**src/rtl/echo_capture.sv**
```systemverilog
// HC-SR04 echo receiver: arms on start, waits for the echo rising edge and
// measures the echo high time in clk cycles, reporting no-echo and saturation.
module echo_capture #(
   parameter int unsigned CNT_LEN     = 16,
   parameter int unsigned SYNC_STAGES = 2
) (
   input  logic               clk,
   input  logic               rst,
   input  logic               start,
   input  logic               echo,
   input  logic [CNT_LEN-1:0] timeout,
   output logic               ready,
   output logic               valid,
   output logic [CNT_LEN-1:0] width,
   output logic [1:0]         err
);

   typedef enum logic [1:0] {
      IDLE    = 2'd0,
      ARMED   = 2'd1,
      MEASURE = 2'd2,
      DONE    = 2'd3
   } state_t;

   localparam logic [1:0] ERR_OK     = 2'b00;
   localparam logic [1:0] ERR_NOECHO = 2'b01;
   localparam logic [1:0] ERR_SAT    = 2'b10;

   state_t                 state, state_d;
   logic [SYNC_STAGES-1:0] sync;
   logic                   echo_s, echo_prev, rise, fall;
   logic [CNT_LEN-1:0]     wait_cnt, wait_cnt_d;
   logic [CNT_LEN-1:0]     tmo_q, tmo_d;
   logic [CNT_LEN-1:0]     width_cnt, width_cnt_d;
   logic [CNT_LEN-1:0]     width_d;
   logic [1:0]             err_d;

   assign echo_s = sync[SYNC_STAGES-1];
   assign rise   = echo_s & ~echo_prev;
   assign fall   = ~echo_s & echo_prev;

   // State, counters and registered outputs
   always_ff @(posedge clk or negedge rst) begin
      if (!rst) begin
         state     <= IDLE;
         sync      <= '0;
         echo_prev <= 1'b0;
         wait_cnt  <= '0;
         tmo_q     <= '0;
         width_cnt <= '0;
         width     <= '0;
         err       <= ERR_OK;
         valid     <= 1'b0;
         ready     <= 1'b1;
      end else begin
         state     <= state_d;
         sync      <= {sync[SYNC_STAGES-2:0], echo};
         echo_prev <= echo_s;
         wait_cnt  <= wait_cnt_d;
         tmo_q     <= tmo_d;
         width_cnt <= width_cnt_d;
         width     <= width_d;
         err       <= err_d;
         valid     <= (state_d == DONE);
         ready     <= (state_d == IDLE);
      end
   end

   // Next-state and datapath update
   always_comb begin
      state_d     = state;
      wait_cnt_d  = wait_cnt;
      tmo_d       = tmo_q;
      width_cnt_d = width_cnt;
      width_d     = width;
      err_d       = err;
      case (state)
         IDLE: begin
            if (start) begin
               state_d    = ARMED;
               wait_cnt_d = '0;
               tmo_d      = timeout;
            end
         end
         ARMED: begin
            wait_cnt_d = wait_cnt + CNT_LEN'(1);
            if (rise) begin
               state_d     = MEASURE;
               width_cnt_d = CNT_LEN'(1);
            end else if (wait_cnt == tmo_q) begin
               state_d = DONE;
               width_d = '0;
               err_d   = ERR_NOECHO;
            end
         end
         MEASURE: begin
            // saturation is tested before the increment so the counter never wraps
            if (fall) begin
               state_d = DONE;
               width_d = width_cnt;
               err_d   = ERR_OK;
            end else if (&width_cnt) begin
               state_d = DONE;
               width_d = '1;
               err_d   = ERR_SAT;
            end else begin
               width_cnt_d = width_cnt + CNT_LEN'(1);
            end
         end
         DONE: begin
            state_d = IDLE;
         end
         default: begin
            state_d = IDLE;
         end
      endcase
   end

endmodule

```
**config.mk**
```make
export PLATFORM = ihp-sg13g2
export DESIGN_NAME = echo_capture
export DESIGN_NICKNAME = d
export VERILOG_FILES = /design/src/rtl/echo_capture.sv
export SDC_FILE = /design/constraint.sdc
export NUM_CORES = 1
export LEC_CHECK = 0
export BUFFER_PORTS_ARGS = -buffer_cell sg13g2_buf_2
export CAP_MARGIN = 25
export CORE_AREA = 20 20 142 145
export DETAILED_ROUTE_END_ITERATION = 8
export DIE_AREA = 0 0 162 165
export HOLD_SLACK_MARGIN = 0.08
export PLACE_DENSITY = 0.7
export SYNTH_ARGS = -nofsm -noshare
export SYNTH_HDL_FRONTEND = slang
export SYNTH_SLANG_ARGS = --single-unit
```
**constraint.sdc**
```tcl
create_clock -name clk -period 1.65 [get_ports clk]
set_input_delay 0.165 -clock clk [delete_from_list [all_inputs] [get_ports clk]]
set_output_delay 0.165 -clock clk [all_outputs]
set_load 0.01 [all_outputs]
```
==> results summary <==
Max-cap violations in this run came to 0. The H-tree was split into 4 levels. The vertical die dimension is 165 um.

The number of buffers inserted by post-CTS setup repair came out at 0. The start point of the worst min-delay path is sync[0]. The compound-gate portion of the synthesized area is 16.62%. The estimated wirelength of the detail-placed design is just under 9000 um.

The flow ran to the end, but the final reports show violations. At the worst endpoint, the required time is approximately 1.9 ns. The final standard cell utilization of the core came out at approximately half. The worst register-to-register path begins at width_cnt[0]. The setup slack of the worst register-to-register path came out at about 0.18 ns. The final layout net count is 472. The worst setup skew after layout came out at between 0.007 and 0.008 ns.

The number of buffers and inverters on the critical path is 1. The clock tree from TritonCTS is done. The synthesized instance count came out at between 300 and 400. The signal on the critical path passes through and4_1 > and3_1 > and3_2 > o21ai_1 > and2_1 > buf_1 > a21o_1. The total number of yosys warnings came out at 1.

The number of antenna violations at the first check in global routing came out at 0. The area share of the leading cell type in the synthesized netlist is around 55%. Dividing the detail-routed via count by the number of cells gives approximately 6. The highest layer touched by signal routing is Metal4. The post-synthesis cell type count came out at 33. The final layout contains routed wiring with a total length of approximately 11,000 um.

The total grt overflow came out at 0. The die covers approximately 27,000 um2. Of the synthesized area, sequential elements account for a little over half. The count of endpoints failing hold in the final timing report came to 0. The critical path in this run is classified as register to register. The synthesized netlist devotes under 10% of its cell area to XOR and XNOR gates. The clock latency of the later-clocked register in the worst-skew pair is 0.34 ns. In this run the worst path has a maximum fanout of 8. The count of boundary I/O pins is 40. The via count of the first global-routing pass came out at between 2,000 and 3,000. Across all hold checks on the routed design, the worst slack comes to between 0.15 and 0.2 ns. The launching element type of the critical path is a register. The total inserted antenna cells came out at 0. The final routed wire length divided by cell count is between 20 and 25 um. The largest total area in the synthesized netlist belongs to dfrbpq_1. The data arrival at the endpoint of the critical path is approximately 1.7 ns. The detailed router put a total of 6864 um of wire on Metal2.

Counting instances, the worst hold path has a depth of 0. The tapcell count came out at 0. Leaving out fill and tap cells, the most frequent cell in the layout is dfrbpq_1. The tightest min-delay check is of the register to register type. The count of nets left with antenna violations once routing finished came out at 0.

The post-CTS clock slew at the launch and capture registers of the worst setup and hold paths is approximately 0.030 ns. The largest family of logic cells by synthesized area is compound AO/OA/AOI/OAI gates. The area growth from synthesis to layout is 16.71%. In the layout the commonest cells are 73 x dfrbpq_1, 53 x o21ai_1, 41 x buf_2. By area the synthesized netlist is led by dfrbpq_1 55%, o21ai_1 7.4%, a21oi_1 4.4%, mux2_1 4.4%, a21o_1 3.7%. The area of the core is 14,690 um2.

The shortest period the worst path allows came out at 1.474 ns. The number of max-fanout violations in the final report is 1. The post-synthesis register bit count is 73. The overall via count from detail_route came out at ~2,800. Derived from the worst setup path, the maximum achievable clock frequency is slightly below 700 MHz. The final critical-path share of the clock period is between 80% and 90%. The count of routing violations after the opening detailed-route iteration came out at 93.

The count of final max-slew check failures is 0. The Metal4 routed wirelength came out at 89 um. The fraction of layout instances using a drive strength above 1 is between 10 and 15%.

For this run, the slowest stage of the critical path takes 0.26 ns. The initial standard-cell utilization of the core is between 40% and 50%. The maximum count of clock buffers along a single path came out at 2. The DRC violation count after routing came out at 0. After Yosys synthesis, and, or, nand and nor cells account for between 10 and 15% of the synthesized area. The cell area after technology mapping came out at 6526 um2. The Metal3 routed wirelength is 4351 um. The worst slack after detailed placement is ~0.18 ns. Setup violations remaining at the end of the flow were counted as 0. Power spread over the standard cell area amounts to 695.6 nW/um2. Adding up every negative setup slack in the final design gives 0 ns. The number of optimization iterations in the first detailed-route pass came out at 4. For hold timing, the worst endpoint is sync[1]. The root buffer cell chosen for the clock tree is buf_4. IR analysis of the VDD net gives a maximum drop of between 20,000 and 25,000 uV.

The number of nets handed over by synthesis was between 300 and 400. The clock net sink count is 73. The smallest setup slack after layout came out at between 0.15 and 0.2 ns. The slowest stage of the critical path is the and4_1 cell. The synthesized area per cell is between 15 and 20 um2. The tightest slew margin relative to the limit is 87.62%. The kind of cell adding the most delay to the critical path is simple AND/OR/NAND/NOR gates. The width of the chip is 162 um. The combined global-route utilization of all metal layers came out at under 10%. The largest net degree at the start of global routing is 17. The worst setup path is captured at a register. In this run the tool buffered the top-level ports with 39 buffer cells. Summed over all cells, the static leakage comes to between 400 and 500 nW. The wire length of the first global-routing pass came out at about 18,000 um. The path length in cells of the critical path is 7. The number of clock buffers added by TritonCTS is 17. Setup repair after global routing left no endpoint under its margin. At the pin with the least slew margin, the transition time is about 0.31 ns. The count of standard-cell rows came out at 32. The total of fill cells in the finished design came out at approximately 830. At the end of routability-driven placement, the weighted congestion stood at ~0.5.

The mux cell area share after synthesis came out at approximately 4.4%. The worst register-to-register path ends at width[6]. The cell depth of the worst flop-to-flop path is 7. The checks that failed: max-fanout violations.
[cells by family after synthesis]
kind of cell           Yosys count
multiplexers                    16
buffers and inverters           30
AO/OA/AOI/OAI                  110
AND/OR/NAND/NOR                108
XOR/XNOR                        19
flip-flops                      73
[synthesized netlist by cell type]
cell,number
xnor2_1,3
buf_8,5
nand3b_1,2
inv_1,11
nor2b_1,2
and4_1,3
nand3_1,13
a21o_1,19
a21oi_2,1
a221oi_1,1
xor2_1,16
and3_2,1
or4_2,1
nor4_1,5
buf_16,1
buf_2,2
nand2b_1,8
a22oi_1,4
dlygate4sd1_1,1
and3_1,2
nor2b_2,1
o21ai_1,53
and2_1,12
nand2_1,29
nor3_1,7
buf_4,2
dfrbpq_1,73
buf_1,8
nand2b_2,1
nor2_1,19
mux2_1,16
nand4_1,2
a21oi_1,32
[registers in the layout, indices dropped and copies added (netlist names)]
name / flops
echo_prev: 1
err: 2
ready: 1
state: 2
sync: 2
tmo_q: 16
valid: 1
wait_cnt: 16
width: 16
width_cnt: 16
[worst max-delay path by stage]
stage | slack (ns) | end | from
2_1_floorplan | 0.29 | width[14] | width_cnt[0]
3_5_place_dp | 0.18 | width[6] | wait_cnt[10]
3_3_place_gp | 0.21 | width[6] | width_cnt[0]
4_1_cts | 0.17 | width[6] | wait_cnt[10]
6_report | 0.18 | width[6] | width_cnt[0]
5_1_grt | 0.07 | width[4] | width_cnt[0]
[stage by stage]
stage | total power [mW] | instance area, um2 | instances
6_report | 5.298 | 7617 | 457
3_5_place_dp | 4.099 | 6877 | 414
3_3_place_gp | 4.057 | 6877 | 414
4_1_cts | 5.332 | 7617 | 457
5_1_grt | 5.527 | 7617 | 457
2_1_floorplan | 3.792 | 6526 | 356
[final cells by class]
class	instances	area, um2	area share, %
multi-input cells	253	2607	34.23
flip-flops and latches	73	3576	46.95
clock buffers	17	391.9	5.145
repair buffers	96	943.5	12.39
inverters	11	59.88	0.7861
clock inverters	7	38.10	0.5002
[where the power goes]
part	switching (mW)	internal [mW]	total (mW)
Sequential	0.202	2.87	3.07
Combinational	0.546	0.478	1.02
Clock	0.458	0.742	1.20
[routing by layer]
metal | GRT usage [%] | up-vias
Metal3 | 8.289 | 29
Metal4 | 0 | 0
Metal1 | - | 1503
Metal2 | 16.37 | 1253
Metal5 | 0 | -
[timing repair]
action	CTS	global route
hold endpoints to repair	21	0
hold buffers	19	0
gates resized for setup	0	0
Power figures use the tool's default switching activity.
